==> src/rtl/dmem_arbiter_if.sv <==
// Bus bundle between two data-memory requesters, the arbiter and the data memory.
// The mN_lock signals exist only when DMEM_ARB_LOCK_EN is defined.
interface dmem_arbiter_if #(
  parameter int AW = 32,
  parameter int DW = 32
);
  logic          m0_req;
  logic          m0_we;
  logic [AW-1:0] m0_addr;
  logic [DW-1:0] m0_wdata;
  logic          m0_gnt;
  logic          m0_rvalid;
  logic [DW-1:0] m0_rdata;

  logic          m1_req;
  logic          m1_we;
  logic [AW-1:0] m1_addr;
  logic [DW-1:0] m1_wdata;
  logic          m1_gnt;
  logic          m1_rvalid;
  logic [DW-1:0] m1_rdata;

  logic          mem_we;
  logic [AW-1:0] mem_addr;
  logic [DW-1:0] mem_wdata;
  logic [DW-1:0] mem_rdata;

`ifdef DMEM_ARB_LOCK_EN
  logic          m0_lock;
  logic          m1_lock;

  modport slave (
    input  m0_req, m0_we, m0_addr, m0_wdata, m0_lock,
    input  m1_req, m1_we, m1_addr, m1_wdata, m1_lock,
    input  mem_rdata,
    output m0_gnt, m0_rvalid, m0_rdata,
    output m1_gnt, m1_rvalid, m1_rdata,
    output mem_we, mem_addr, mem_wdata
  );

  modport master (
    output m0_req, m0_we, m0_addr, m0_wdata, m0_lock,
    output m1_req, m1_we, m1_addr, m1_wdata, m1_lock,
    output mem_rdata,
    input  m0_gnt, m0_rvalid, m0_rdata,
    input  m1_gnt, m1_rvalid, m1_rdata,
    input  mem_we, mem_addr, mem_wdata
  );
`else
  modport slave (
    input  m0_req, m0_we, m0_addr, m0_wdata,
    input  m1_req, m1_we, m1_addr, m1_wdata,
    input  mem_rdata,
    output m0_gnt, m0_rvalid, m0_rdata,
    output m1_gnt, m1_rvalid, m1_rdata,
    output mem_we, mem_addr, mem_wdata
  );

  modport master (
    output m0_req, m0_we, m0_addr, m0_wdata,
    output m1_req, m1_we, m1_addr, m1_wdata,
    output mem_rdata,
    input  m0_gnt, m0_rvalid, m0_rdata,
    input  m1_gnt, m1_rvalid, m1_rdata,
    input  mem_we, mem_addr, mem_wdata
  );
`endif
endinterface

==> src/rtl/dmem_arbiter.sv <==
// Two-requester round-robin data-memory arbiter with 1-cycle registered read return.
// Optional bus locking is enabled by defining DMEM_ARB_LOCK_EN.
module dmem_arbiter #(
  parameter int AW = 32,
  parameter int DW = 32
) (
  input  logic          CLK,
  input  logic          RST,
  dmem_arbiter_if.slave bus
);

  logic          gnt0_s;
  logic          gnt1_s;
  logic          last_q;
  logic          last_d;
  logic          rvalid0_q;
  logic          rvalid0_d;
  logic          rvalid1_q;
  logic          rvalid1_d;
  logic [DW-1:0] rdata0_q;
  logic [DW-1:0] rdata0_d;
  logic [DW-1:0] rdata1_q;
  logic [DW-1:0] rdata1_d;
`ifdef DMEM_ARB_LOCK_EN
  logic          owner_vld_q;
  logic          owner_vld_d;
  logic          owner_id_q;
  logic          owner_id_d;
`endif

  // Grant decision: reset blocks everything, an owner excludes the other side, else round-robin
  always_comb begin
    gnt0_s = 1'b0;
    gnt1_s = 1'b0;
    if (RST) begin
      gnt0_s = 1'b0;
      gnt1_s = 1'b0;
    end
`ifdef DMEM_ARB_LOCK_EN
    else if (owner_vld_q) begin
      gnt0_s = ~owner_id_q & bus.m0_req;
      gnt1_s =  owner_id_q & bus.m1_req;
    end
`endif
    else if (bus.m0_req && bus.m1_req) begin
      gnt0_s = last_q;
      gnt1_s = ~last_q;
    end else begin
      gnt0_s = bus.m0_req;
      gnt1_s = bus.m1_req;
    end
  end

  // Memory-side mux; idle bus is driven to zero
  always_comb begin
    bus.mem_we    = 1'b0;
    bus.mem_addr  = {AW{1'b0}};
    bus.mem_wdata = {DW{1'b0}};
    if (gnt0_s) begin
      bus.mem_we    = bus.m0_we;
      bus.mem_addr  = bus.m0_addr;
      bus.mem_wdata = bus.m0_wdata;
    end else if (gnt1_s) begin
      bus.mem_we    = bus.m1_we;
      bus.mem_addr  = bus.m1_addr;
      bus.mem_wdata = bus.m1_wdata;
    end else begin
      bus.mem_we    = 1'b0;
      bus.mem_addr  = {AW{1'b0}};
      bus.mem_wdata = {DW{1'b0}};
    end
  end

  // Next-state: round-robin history, read return capture and lock ownership
  always_comb begin
    last_d = last_q;
    if (gnt0_s) begin
      last_d = 1'b0;
    end else if (gnt1_s) begin
      last_d = 1'b1;
    end else begin
      last_d = last_q;
    end
    rvalid0_d = gnt0_s & ~bus.m0_we;
    rvalid1_d = gnt1_s & ~bus.m1_we;
    rdata0_d  = rvalid0_d ? bus.mem_rdata : rdata0_q;
    rdata1_d  = rvalid1_d ? bus.mem_rdata : rdata1_q;
`ifdef DMEM_ARB_LOCK_EN
    // A grant without lock (or no grant to the owner) releases ownership
    owner_vld_d = (gnt0_s & bus.m0_lock) | (gnt1_s & bus.m1_lock);
    owner_id_d  = owner_vld_d ? gnt1_s : owner_id_q;
`endif
  end

  // State registers; last resets to 1 so the first conflict goes to m0
  always_ff @(posedge CLK or posedge RST) begin
    if (RST) begin
      last_q      <= 1'b1;
      rvalid0_q   <= 1'b0;
      rvalid1_q   <= 1'b0;
      rdata0_q    <= {DW{1'b0}};
      rdata1_q    <= {DW{1'b0}};
`ifdef DMEM_ARB_LOCK_EN
      owner_vld_q <= 1'b0;
      owner_id_q  <= 1'b0;
`endif
    end else begin
      last_q      <= last_d;
      rvalid0_q   <= rvalid0_d;
      rvalid1_q   <= rvalid1_d;
      rdata0_q    <= rdata0_d;
      rdata1_q    <= rdata1_d;
`ifdef DMEM_ARB_LOCK_EN
      owner_vld_q <= owner_vld_d;
      owner_id_q  <= owner_id_d;
`endif
    end
  end

  assign bus.m0_gnt    = gnt0_s;
  assign bus.m1_gnt    = gnt1_s;
  assign bus.m0_rvalid = rvalid0_q;
  assign bus.m1_rvalid = rvalid1_q;
  assign bus.m0_rdata  = rdata0_q;
  assign bus.m1_rdata  = rdata1_q;

endmodule

==> src/flat_wrapper.sv <==
// flat-port wrapper written by rule: the top's interface ports become plain ports
module dmem_arbiter_flat 
#(
  parameter int AW = 32,
  parameter int DW = 32
)
  (CLK, RST, bus_m0_req, bus_m0_we, bus_m0_addr, bus_m0_wdata, bus_m1_req, bus_m1_we, bus_m1_addr, bus_m1_wdata, bus_mem_rdata, bus_m0_gnt, bus_m0_rvalid, bus_m0_rdata, bus_m1_gnt, bus_m1_rvalid, bus_m1_rdata, bus_mem_we, bus_mem_addr, bus_mem_wdata);
  dmem_arbiter_if #(.AW(AW), .DW(DW)) bus_i ();
  input  logic CLK;
  input  logic RST;
  input wire logic [$bits(bus_i.m0_req)-1:0] bus_m0_req;
  input wire logic [$bits(bus_i.m0_we)-1:0] bus_m0_we;
  input wire logic [$bits(bus_i.m0_addr)-1:0] bus_m0_addr;
  input wire logic [$bits(bus_i.m0_wdata)-1:0] bus_m0_wdata;
  input wire logic [$bits(bus_i.m1_req)-1:0] bus_m1_req;
  input wire logic [$bits(bus_i.m1_we)-1:0] bus_m1_we;
  input wire logic [$bits(bus_i.m1_addr)-1:0] bus_m1_addr;
  input wire logic [$bits(bus_i.m1_wdata)-1:0] bus_m1_wdata;
  input wire logic [$bits(bus_i.mem_rdata)-1:0] bus_mem_rdata;
  output wire logic [$bits(bus_i.m0_gnt)-1:0] bus_m0_gnt;
  output wire logic [$bits(bus_i.m0_rvalid)-1:0] bus_m0_rvalid;
  output wire logic [$bits(bus_i.m0_rdata)-1:0] bus_m0_rdata;
  output wire logic [$bits(bus_i.m1_gnt)-1:0] bus_m1_gnt;
  output wire logic [$bits(bus_i.m1_rvalid)-1:0] bus_m1_rvalid;
  output wire logic [$bits(bus_i.m1_rdata)-1:0] bus_m1_rdata;
  output wire logic [$bits(bus_i.mem_we)-1:0] bus_mem_we;
  output wire logic [$bits(bus_i.mem_addr)-1:0] bus_mem_addr;
  output wire logic [$bits(bus_i.mem_wdata)-1:0] bus_mem_wdata;
  assign bus_i.m0_req = bus_m0_req;
  assign bus_i.m0_we = bus_m0_we;
  assign bus_i.m0_addr = bus_m0_addr;
  assign bus_i.m0_wdata = bus_m0_wdata;
  assign bus_i.m1_req = bus_m1_req;
  assign bus_i.m1_we = bus_m1_we;
  assign bus_i.m1_addr = bus_m1_addr;
  assign bus_i.m1_wdata = bus_m1_wdata;
  assign bus_i.mem_rdata = bus_mem_rdata;
  assign bus_m0_gnt = bus_i.m0_gnt;
  assign bus_m0_rvalid = bus_i.m0_rvalid;
  assign bus_m0_rdata = bus_i.m0_rdata;
  assign bus_m1_gnt = bus_i.m1_gnt;
  assign bus_m1_rvalid = bus_i.m1_rvalid;
  assign bus_m1_rdata = bus_i.m1_rdata;
  assign bus_mem_we = bus_i.mem_we;
  assign bus_mem_addr = bus_i.mem_addr;
  assign bus_mem_wdata = bus_i.mem_wdata;
  dmem_arbiter #(.AW(AW), .DW(DW)) u_core (.CLK(CLK), .RST(RST), .bus(bus_i));
endmodule
==> config.mk <==
export PLATFORM = ihp-sg13g2
export DESIGN_NAME = dmem_arbiter_flat
export DESIGN_NICKNAME = d
export VERILOG_FILES = /design/src/rtl/dmem_arbiter_if.sv /design/src/rtl/dmem_arbiter.sv /design/src/flat_wrapper.sv
export SDC_FILE = /design/constraint.sdc
export NUM_CORES = 1
export LEC_CHECK = 0
export ABC_AREA = 1
export BUFFER_PORTS_ARGS = -buffer_cell sg13g2_buf_2
export CAP_MARGIN = 25
export CORE_ASPECT_RATIO = 0.75
export CORE_UTILIZATION = 44
export CTS_BUF_LIST = sg13g2_buf_4 sg13g2_buf_8
export CTS_CLUSTER_SIZE = 7
export DETAILED_ROUTE_END_ITERATION = 8
export HOLD_SLACK_MARGIN = 0.12
export PLACE_DENSITY = 0.84
export SYNTH_ARGS = -nofsm -noshare
export SYNTH_HDL_FRONTEND = slang
export SYNTH_SLANG_ARGS = --single-unit
==> constraint.sdc <==
create_clock -name CLK -period 4.6 [get_ports CLK]
set_input_delay 1.38 -clock CLK [delete_from_list [all_inputs] [get_ports CLK]]
set_output_delay 1.38 -clock CLK [all_outputs]
set_load 0.01 [all_outputs]
# [Word level (Yosys, flattened, before mapping)]
# Cells that the tools add are included.
[classes] mux=12 bitwise_logic=5 reduce_logical=2
[op_table] op="two-way mux 32 bit" n=4
[op_table] op="two-way mux 1 bit" n=8
[op_table] op="inverter 1 bit" n=3
[op_table] op="AND 1 bit" n=2
[op_table] op="nonzero test 2 bit" n=1
[op_table] op="logical AND 1 bit" n=1
[word_totals] regBits=67 in_bits=166 out_inout_bits=133 wordCells=24

# [Logic depth before layout (Yosys ltp)]
# Gate-level depths: netlist (run 1).
[logic_depth] depth_word=5 depth_mapped=8 depth_no_buf=5

# [Least setup slack after synthesis (run 1)]
# Ideal clock, no wire load.
[synth_timing] path_kind="input-to-output" from="in RST" to="out bus_mem_wdata[10]" t_arrival_ps=3061 required_time_ps=3220 setup_slack_ps=159 path_stages=8 n_path_buf=3 cell_sequence="inv_1 > nand2_1 > nor2_1 > buf_2 > buf_4 > buf_2 > nand2_1 > o21ai_1"
[synth_between] elab_chain_cells=3 word_cells_on_any_way=4 cone_classes="4 x mux"
[synth_lines] element="start: declaration" line="flat_wrapper.sv:10" source="input logic RST;"
[synth_lines] element="two-way mux 1 bit" line="dmem_arbiter.sv:35" source="if (RST) begin"
[synth_lines] element="two-way mux 32 bit" line="dmem_arbiter.sv:63" source="end else if (gnt1_s) begin"
[synth_lines] element="two-way mux 32 bit (*)" line="dmem_arbiter.sv:59" source="if (gnt0_s) begin"
[synth_lines] element="end: declaration" line="flat_wrapper.sv:28" source="output wire logic [$bits(bus_i.mem_wdata)-1:0] bus_mem_wdata;"
# Every way passes the cells marked *; elsewhere a longest branch is shown, timed or not.

# [Final worst setup path (run 1)]
[layout_timing] from="in RST" to="out bus_mem_wdata[9]"
# The elaborated chain is that of the path after synthesis.

==> impl_results.md, run 1 <==
* Setup bufs post-CTS at 0
* Core ar. at 14500 um^2
* Initial standard-cell utilization of the core at 0.464
* Std cell rows at 27
* Cell with the largest stage delay on the worst path: sg13g2_nor2_1
* Remaining design rule violation count at 0
* Area post-placement at 9610 um^2
* Number of buffer cells added on primary ports at 298
* Clock Latency Late Sink at 0.22 ns
* Vias in the first global route at 4655
* Minimum clock period at 4.00 ns
* Share of the yosys chip area belonging to registers at 0.488
* Sum of net half-perimeters after detailed placement at 20000 um
* Count of boundary I/O pins at 299
* Number of antenna violations at the first check in global routing at 0
* Required time reported for the critical path endpoint at 3.22 ns
* Final cycle utilization of the critical path at 0.870
* Overall die width at 178 um
* Number of unique standard cell types used by synthesis at 12
* Number of inserted filler cells in the final layout at 731
* Quantity of gates resized following cts at 0
* Overall via count from detail_route at 4677
* Buf+Inv Stages, Crit Path at 6
* Per-instance average area after synthesis at 13.1 um^2
* Wire length after detailed routing at 23300 um
* Peak VDD IR at 2040 uV
* R2R Path Start: u_core.last_q
* Unrepaired setup endpoints after global routing: no
* Post-Route Setup TNS at 0 ns
* Maximum buffer depth of the clock tree at 2
* Max-fanout violation count at 1
* Count of inserted antenna diode cells at 0
* Maximum number of pins on one net before global-route repair at 17
* Initial DRT Pass Iterations at 4
* Crit path cell chain: buf_2 > inv_1 > nand2_1 > nor2_1 > buf_1 > buf_1 > buf_1 > nand2_1 > o21ai_1 > buf_2
* Final ANT Viol Nets at 0
* Status: complete, but fails checks
* Critical path's top delay family: buffers and inverters
* Top cell by count, worst path: sg13g2_buf_1
* Number of violations reported at the end of detailed-routing iteration 0 at 343
* Static leakage at 346 nW
* Net count reported at finish at 1026
* Average routed wire per standard cell at 26.7 um
* Finish-stage setup viols at 0
* Total routing usage reported by global routing at 0.121
* Rel. slew slack at 0.851
* Total standard cell area after synthesis at 6730 um^2
* Number of levels the H-tree was split into at 4
* Layout area overhead at 49.8%
* Ratio of cells with drive above 1 in the final layout at 0.363
* Footprint of the flip-flops and latches at 3280 um^2
* Maximum clock rate at 250 MHz
* Tot Pwr at 0.00181 W
* CP Data Arrival Time at 2.62 ns
* Failing checks: max-fanout violations
* Total of warnings raised by yosys at 1
* Source of the worst hold timing path: u_core.bus.m0_rdata[19]
* Hold buffers post-CTS at 0
* Final hold vios at 0
* TritonCTS clock tree: built
* Power Density at 179 nW/um^2
* Endpoint type of the worst setup path: output port
* Hold/Removal Path Class: register to register
* GR Overflow Total at 0
* Area of combinational cells with multiple inputs at 2730 um^2
* TritonCTS buffer count at 17
* Sink count of the clock tree at 67
* Cells after Synth at 512
* Area of the die at 25300 um^2
* Clock edge transition at the registers on the reported setup and hold paths at 0.03 ns
* Final Skew at 0.00881 ns
* Maximum fanout count along the critical path at 8
* Critical Path Start Type: input port
* Worst slack, placed at 0.571 ns
* Via density per instance at 5.37
* Height of the die at 142 um
* Global-route wire length before repair at 33900 um
* Tightest Pin Transition at 0.373 ns
* Final max-slew violation count at 0
* Syn nets at 678
* Last weighted congestion value of the routability-driven placer at 0.694
* Number of well taps at 0
* Seq cells post-synth at 67
* CTS root buf: sg13g2_buf_8
* Slowest Stage Delay on Critical Path at 0.30 ns
* Source of the critical timing path: RST
* Number of max-cap violations at 0
* Critical path class: input port to output port
* Final Cell Area at 10100 um^2
* PnR worst setup slack at 0.596 ns
[metal layers]
| metal | global-route usage | wire, um |
|---|---|---|
| Metal5 | 0 | 2 |
| Metal4 | 0 | 1060 |
| Metal3 | 0.197 | 10700 |
| Metal2 | 0.299 | 11500 |
[state kept, by name, summed over array words and instances (netlist names)]
name                  flops
u_core.bus.m1_rdata      32
u_core.last_q             1
u_core.bus.m0_rvalid      1
u_core.bus.m1_rvalid      1
u_core.bus.m0_rdata      32
[cells by family (layout without fill, tap and decap cells)]
family,count (synthesis),in the layout,share of synthesized area
and+or+nand+nor,268,268,0.316
DFF,67,67,0.488
AOI/OAI and AO/OA,66,66,0.0890
buffers and inverters,111,470,0.107
[cell type report]
| cell class | instances | share of cell area |
|---|---|---|
| sequential | 67 | 0.326 |
| timing repair buffer | 367 | 0.318 |
| multi-input combinational | 334 | 0.270 |
| clock buffer | 17 | 0.0398 |
| inverter | 73 | 0.0394 |
| clock inverter | 13 | 0.00702 |
[power breakdown]
group / switching (W) / total [W] / internal (W)
logic: 0.000200 / 0.000371 / 0.000171
registers: 0.0000440 / 0.000989 / 0.000945
clock network: 0.000171 / 0.000448 / 0.000277
total: 0.000415 / 0.00181 / 0.00139
[cells in the final DEF (no fill, tap or decap)]
cell / n
sg13g2_inv_1: 86
sg13g2_nor2_2: 1
sg13g2_nor2_1: 4
sg13g2_nand3_1: 34
sg13g2_buf_8: 17
sg13g2_nand2_1: 197
sg13g2_o21ai_1: 65
sg13g2_dfrbpq_1: 67
sg13g2_nand4_1: 32
sg13g2_buf_2: 298
sg13g2_buf_1: 69
sg13g2_a21oi_1: 1
[synthesized netlist by cell type]
cell | instances | area share
sg13g2_nand2_1 | 197 | 0.21
sg13g2_inv_1 | 73 | 0.059
sg13g2_dfrbpq_1 | 67 | 0.49
sg13g2_o21ai_1 | 65 | 0.088
sg13g2_nand3_1 | 34 | 0.046
sg13g2_nand4_1 | 32 | 0.052
sg13g2_buf_1 | 26 | 0.028
sg13g2_buf_2 | 7 | 0.0094
sg13g2_buf_4 | 5 | 0.011
sg13g2_nor2_1 | 4 | 0.0043
sg13g2_a21oi_1 | 1 | 0.0013
sg13g2_nor2_2 | 1 | 0.0016
[per-stage QoR]
step / util / cells / hold slack (ns)
final: 0.695 / 871 / 0.285
after global placement: 0.663 / 841 / 0.275
after global routing: 0.695 / 871 / 0.302
after CTS: 0.695 / 871 / 0.286
after floorplan: - / 512 / 0.287
after detailed placement: 0.663 / 841 / 0.277
[worst reg2reg max path: cells and delay by family (launching register included)]
| kind | cells | stage delay, ns |
|---|---|---|
| AND/OR/NAND/NOR | 4 | 0.52 |
| buffers and inverters | 3 | 0.61 |
| flip-flops | 1 | 0.23 |
[final timing paths]
path                                      endpoint  cells after the start  slack, ns
max                               bus_mem_wdata[9]                     10       0.60
min                        u_core.bus.m0_rdata[19]                      2       0.29
max in group asynchronous   u_core.bus.m1_rdata[7]                      5       2.52
max reg2reg                 u_core.bus.m1_rdata[6]                      7       3.14
min in group asynchronous  u_core.bus.m1_rdata[19]                      2       1.44
min reg2reg                u_core.bus.m0_rdata[19]                      2       0.29
Note: power is estimated with default switching activity, not from simulation.
==> inputs of run 2 (changes only) <==
Clock period 4.6 ns to 4.56 ns, I/O delays scaled along.
==> run 2 against run 1 <==
- the run still ends with max-fanout violations unresolved
- critical path type unchanged
- wire length increased by 1.7%
- largest power group unchanged
- critical endpoint is now bus_mem_addr[29]
- setup slack improved by 0.031 ns
- first-iteration DRC count grew 1.7%
- final cell count grew 0.11%
- total power rose by 0.92%
- clock skew fell by 0.0047 ns
- clock-buffer cell count is the same
- cell area about the same
- register-to-register slack lost 0.02 ns
==> impl_results.md, run 2 (synthesis results as in run 1) <==
* Area of the die at 25300 um^2 (unchanged)
* Failing checks: max-fanout violations
* Ratio of cells with drive above 1 in the final layout at 0.362 (-0.000416)
* Final max-slew violation count at 0 (unchanged)
* Status: complete, but fails checks
* Remaining design rule violation count at 0 (unchanged)
* Max-fanout violation count at 1 (unchanged)
* Via density per instance at 5.41 (+0.80%)
* Number of well taps at 0 (unchanged)
* Commonest non-fill, non-tap cell in the layout: sg13g2_buf_2
* Sum of net half-perimeters after detailed placement at 20200 um (+0.96%)
* TritonCTS buffer count at 17 (unchanged)
* Endpoint type of the worst setup path: output port
* Core ar. at 14500 um^2 (unchanged)
* Total routing usage reported by global routing at 0.122 (+0.000987)
* Clock Latency Late Sink at 0.22 ns (about the same)
* Number of max-cap violations at 0 (unchanged)
* Quantity of gates resized following cts at 0 (unchanged)
* Number of antenna violations at the first check in global routing at 0 (unchanged)
* Most Crowded Layer GR: Metal2
* Unrepaired setup endpoints after global routing: no
* Final Skew at 0.00410 ns (-0.00471 ns)
* Setup bufs post-CTS at 0 (unchanged)
* Sink count of the clock tree at 67 (unchanged)
* TritonCTS clock tree: built
* Maximum fanout count along the critical path at 8 (unchanged)
* Static leakage at 350 nW (+1.1%)
* Overall via count from detail_route at 4720 (+0.92%)
* Number of buffer cells added on primary ports at 298 (unchanged)
* GR Overflow Total at 0 (unchanged)
* CTS root buf: sg13g2_buf_8
* Area post-placement at 9620 um^2 (about the same)
* Last weighted congestion value of the routability-driven placer at 0.699 (+0.69%)
* Final Cell Area at 10100 um^2 (about the same)
* Global Route Metal4 Usage at 0.00127 (+0.00127)
* Overall die width at 178 um (unchanged)
* CP Data Arrival Time at 2.57 ns (-0.05 ns)
* Maximum clock rate at 254 MHz
* Wire length after detailed routing at 23700 um (+1.7%)
* Vias in the first global route at 4679 (+0.52%)
* Count of inserted antenna diode cells at 0 (unchanged)
* Critical Path Start Type: input port
* Number of violations reported at the end of detailed-routing iteration 0 at 349 (+1.7%)
* Initial standard-cell utilization of the core at 0.464 (unchanged)
* Final hold vios at 0 (unchanged)
* Tot Pwr at 0.00182 W (+0.92%)
* Initial DRT Pass Iterations at 5 (+1)
* Metal2 usage at 0.305 (+0.00581)
* Commonest non-fill, non-tap cells in the layout: 298 x sg13g2_buf_2, 197 x sg13g2_nand2_1, 86 x sg13g2_inv_1
* Minimum clock period at 3.93 ns
* Maximum buffer depth of the clock tree at 2 (unchanged)
* Depth of the worst hold-timing path at 2 (unchanged)
* Count of boundary I/O pins at 299 (unchanged)
* Clock edge transition at the registers on the reported setup and hold paths at 0.03 ns (about the same)
* Layout area overhead at 49.9% (about the same)
* Post-Route Setup TNS at 0 ns (unchanged)
* Rel. slew slack at 0.846 (-0.00569)
* Average routed wire per standard cell at 27.1 um (+1.6%)
* Critical path class: input port to output port
* Maximum number of pins on one net before global-route repair at 17 (unchanged)
* Finish-stage setup viols at 0 (unchanged)
* Number of levels the H-tree was split into at 4 (unchanged)
* Final ANT Viol Nets at 0 (unchanged)
* Global-route wire length before repair at 34300 um (+1.2%)
* Peak VDD IR at 2780 uV (+36%)
* Required time reported for the critical path endpoint at 3.19 ns (-0.03 ns)
* Height of the die at 142 um (unchanged)
* Worst reg-to-reg path cell count at 7 (unchanged)
* Power Density at 181 nW/um^2 (+0.85%)
* Final cycle utilization of the critical path at 0.863
* Hold buffers post-CTS at 0 (unchanged)
* Metal3 Usage GRT at 0.195 (-0.00194)
* Tightest Pin Transition at 0.387 ns (+0.0143 ns)
* Hold/Removal Path Class: register to register
* Net count reported at finish at 1027 (+0.097%)
* Std cell rows at 27 (unchanged)
==> run 2: changes by cell type in the layout (fill, tap and decap cells not counted) <==
| cell | change |
|---|---|
| sg13g2_buf_1 | +1 |
==> run 2: metal layers <==
layer   up-vias  wire length (um)  part of all wire
Metal5        -                 0                 0
Metal4        0               938             0.040
Metal3      163             10700              0.45
Metal2     2177             12100              0.51
Metal1     2380                 -                 -
==> run 2: cell type report <==
type	count	area [um^2]
fill	721	4410
timing repair buffer	368	3210
multi-input combinational	334	2730
sequential	67	3280
clock inverter	13	70.8
clock buffer	17	401
inverter	73	397
==> run 2: metrics by stage <==
stage                     worst slack (ns)   util  std cells  hold slack (ns)
after floorplan                      0.143      -        512            0.287
after global routing                 0.427  0.696        872            0.307
final                                0.627  0.696        872            0.284
after global placement               0.616  0.663        842            0.275
after detailed placement             0.573  0.663        842            0.277
after CTS                            0.573  0.696        872            0.286
==> run 2: final timing paths <==
kind	startpoint	end	slack [ns]
max in group asynchronous	RST	u_core.bus.m1_rdata[5]	2.46
min in group asynchronous	RST	u_core.bus.m1_rdata[19]	1.43
worst min register to register	u_core.bus.m0_rdata[18]	u_core.bus.m0_rdata[18]	0.28
worst min-delay path	u_core.bus.m0_rdata[18]	u_core.bus.m0_rdata[18]	0.28
worst max register to register	u_core.last_q	u_core.bus.m1_rdata[12]	3.12
worst max-delay path	RST	bus_mem_addr[29]	0.63
==> run 2: power by group <==
group	total [W]	switching (W)	internal (W)
logic	0.000377	0.000204	0.000173
registers	0.000998	0.0000450	0.000953
clock network	0.000449	0.000170	0.000279
total	0.00182	0.000419	0.00141
==> run 2: critical path, stage by stage <==
cell	delay, ns
sg13g2_buf_2	0.07
sg13g2_inv_1	0.08
sg13g2_nand2_1	0.06
sg13g2_nor2_1	0.27
sg13g2_buf_1	0.21
sg13g2_buf_1	0.13
sg13g2_buf_1	0.14
sg13g2_nand2_1	0.07
sg13g2_o21ai_1	0.05
sg13g2_buf_2	0.11
==> inputs of run 3 (changes only) <==
Settings changed: ABC_AREA 1 to default, CORE_UTILIZATION 44 to 43, GPL_ROUTABILITY_DRIVEN from default to 0, PLACE_DENSITY 0.84 to 0.83.
==> run 3 against run 2 <==
- highest routed layer is now Metal5
- non-clock buffer count decreased by 22
- the run still ends with max-fanout violations unresolved
- via count decreased by 15%
- clock skew decreased by 0.00053 ns
- critical path type unchanged
==> impl_results.md, run 3 <==
* Sum of net half-perimeters after detailed placement at 19000 um (-5.9%)
* Post-route worst hold slack at 0.316 ns (+0.0319 ns)
* Height of the die at 141 um (-0.81%)
* Clock edge transition at the registers on the reported setup and hold paths at 0.03 ns (about the same)
* TritonCTS buffer count at 17 (unchanged)
* Critical path class: input port to output port
* Failing checks: max-fanout violations
* Source of the worst hold timing path: u_core.bus.m1_rdata[13]
* Quantity of gates resized following cts at 0 (unchanged)
* Maximum buffer depth of the clock tree at 2 (unchanged)
* Per-instance average area after synthesis at 17.5 um^2 (+33%)
* Area of the die at 24800 um^2 (-1.7%)
* TritonCTS clock tree: built
* Number of buffer cells added on primary ports at 298 (unchanged)
* Static leakage at 377 nW (+7.9%)
* Via density per instance at 5.60 (+3.5%)
* Worst slack, placed at 0.685 ns (+0.112 ns)
* CP Data Arrival Time at 2.54 ns (-0.03 ns)
* Most area-consuming cells after synthesis: sg13g2_dfrbpq_1 51%, sg13g2_mux2_1 17%, sg13g2_o21ai_1 9.3%
* Final max-slew violation count at 0 (unchanged)
* Source of the critical timing path: bus_m0_req
* Setup bufs post-CTS at 0 (unchanged)
* Number of inserted filler cells in the final layout at 666 (-7.6%)
* Rel. slew slack at 0.837 (-0.00851)
* Post-Route Setup TNS at 0 ns (unchanged)
* Max-fanout violation count at 1 (unchanged)
* PnR worst setup slack at 0.652 ns (+0.0257 ns)
* Commonest non-fill, non-tap cells in the layout: 300 x sg13g2_buf_2, 80 x sg13g2_inv_1, 67 x sg13g2_dfrbpq_1
* Total of warnings raised by yosys at 1 (unchanged)
* Final hold vios at 0 (unchanged)
* Std cell rows at 27 (unchanged)
* Tightest Pin Transition at 0.409 ns (+0.0213 ns)
* Basic-gate share of the synthesized area counting and, or, nand and nor cells at 0.111 (-0.205)
* GR Overflow Total at 0 (unchanged)
* Commonest non-fill, non-tap cell in the layout: sg13g2_buf_2
* Maximum clock rate at 256 MHz (+0.66%)
* Combinational family with the most area after synthesis: multiplexers
* Count of boundary I/O pins at 299 (unchanged)
* Synth area leader: sg13g2_dfrbpq_1
* Number of levels the H-tree was split into at 4 (unchanged)
* Syn nets at 534 (-21%)
* Number of antenna violations at the first check in global routing at 0 (unchanged)
* Average routed wire per standard cell at 31.2 um (+15%)
* Initial standard-cell utilization of the core at 0.448 (-0.0157)
* Layout area overhead at 50.0% (about the same)
* Seq cells post-synth at 67 (unchanged)
* Area share of the leading cell type in the synthesized netlist at 0.510 (+0.0223)
* CTS root buf: sg13g2_buf_8
* Initial DRT Pass Iterations at 4 (-1)
* Final ANT Viol Nets at 0 (unchanged)
* Multiplexer area fraction after synthesis at 0.181 (+0.181)
* Remaining design rule violation count at 0 (unchanged)
* Number of violations reported at the end of detailed-routing iteration 0 at 263 (-25%)
* Cells after Synth at 368 (-28%)
* Endpoint type of the worst setup path: output port
* Final Skew at 0.00357 ns (-0.000526 ns)
* Status: complete, but fails checks
* Overall via count from detail_route at 4012 (-15%)
* Post-synthesis compound-gate area fraction at 0.0930 (+0.00406)
* R2R Path Start: u_core.last_q
* Vias in the first global route at 4104 (-12%)
* Finish-stage setup viols at 0 (unchanged)
* Commonest cells post-synth: 67 x sg13g2_dfrbpq_1, 67 x sg13g2_inv_1, 66 x sg13g2_o21ai_1
* Clock Latency Late Sink at 0.22 ns (about the same)
* Count of inserted antenna diode cells at 0 (unchanged)
* Minimum clock period at 3.91 ns (-0.0257 ns)
* Maximum fanout count along the critical path at 8 (unchanged)
* Share of the yosys chip area belonging to registers at 0.510 (+0.0223)
* Global-route wire length before repair at 31900 um (-7.2%)
* Ratio of cells with drive above 1 in the final layout at 0.454 (+0.0915)
* Total standard cell area after synthesis at 6440 um^2 (-4.4%)
* Util after Layout at 0.672 (-0.0233)
* Number of max-cap violations at 0 (unchanged)
* Hold buffers post-CTS at 0 (unchanged)
* Final cycle utilization of the critical path at 0.857 (-0.00563)
* Maximum number of pins on one net before global-route repair at 17 (unchanged)
* Power Density at 195 nW/um^2 (+7.9%)
* Total routing usage reported by global routing at 0.117 (-0.00480)
* Overall die width at 176 um (-0.87%)
* Sink count of the clock tree at 67 (unchanged)
* Number of unique standard cell types used by synthesis at 16 (+4)
* Hold/Removal Path Class: register to register
* Core ar. at 14400 um^2 (-1.0%)
* Critical Path Start Type: input port
* Wire length after detailed routing at 22400 um (-5.5%)
* Required time reported for the critical path endpoint at 3.19 ns (about the same)
* Peak VDD IR at 4190 uV (+51%)
* Unrepaired setup endpoints after global routing: no
* Post-synthesis xor/xnor area fraction at 0 (unchanged)
* Number of well taps at 0 (unchanged)
* Net count reported at finish at 871 (-15%)
* Commonest register cell after synthesis: sg13g2_dfrbpq_1
-- run 3: layout make-up --
type	count	area [um^2]	share of cell area
Clock buffer	17	401	0.0415
Clock inverter	13	70.8	0.00733
Inverter	67	365	0.0378
Multi-Input combinational cell	206	2480	0.257
Sequential cell	67	3280	0.340
Timing Repair Buffer	346	3060	0.317
-- run 3: logic make-up (layout without fill, tap and decap cells) --
logic type,after synthesis,in the layout
AOI/OAI and AO/OA,66,66
and+or+nand+nor,76,76
muxes,64,64
buffers and inverters,95,443
DFF,67,67
-- run 3: critical path: stages --
cell,delay (ns)
sg13g2_buf_2,0.07
sg13g2_nor2b_1,0.22
sg13g2_buf_1,0.22
sg13g2_buf_1,0.19
sg13g2_buf_1,0.19
sg13g2_nand3_1,0.12
sg13g2_o21ai_1,0.06
sg13g2_buf_2,0.11
-- run 3: worst paths after layout --
kind	cells after the start	to	slack, ns
worst max-delay path	8	bus_mem_wdata[26]	0.65
worst min-delay path	1	u_core.bus.m1_rdata[13]	0.32
worst max register to register	5	u_core.bus.m0_rdata[4]	3.03
worst min register to register	1	u_core.bus.m1_rdata[13]	0.32
max in group asynchronous	5	u_core.bus.m0_rdata[24]	2.23
min in group asynchronous	2	u_core.bus.m1_rdata[1]	1.55
-- run 3: power breakdown --
group          switching (W)  total [W]  internal (W)
registers          0.0000496    0.00102      0.000973
logic               0.000193   0.000411      0.000218
clock network       0.000171   0.000451      0.000279
total               0.000414    0.00188       0.00147
-- run 3: metrics by stage --
| stage | instances | area, um^2 | total power [W] |
|---|---|---|---|
| after floorplan | 368 | 6440 | 0.00120 |
| after global placement | 686 | 9180 | 0.00142 |
| after detailed placement | 686 | 9180 | 0.00144 |
| after CTS | 716 | 9650 | 0.00189 |
| after global routing | 716 | 9650 | 0.00196 |
| final | 716 | 9650 | 0.00188 |
-- run 3: metal layers --
| metal | share of wire | vias to the layer above | global-route usage | wire [um] |
|---|---|---|---|---|
| Metal3 | 0.42 | 155 | 0.181 | 9430 |
| Metal4 | 0.037 | 2 | 0.00129 | 837 |
| Metal2 | 0.54 | 1889 | 0.302 | 12100 |
| Metal1 | - | 1966 | - | - |
| Metal5 | 0.00089 | - | 0 | 20 |
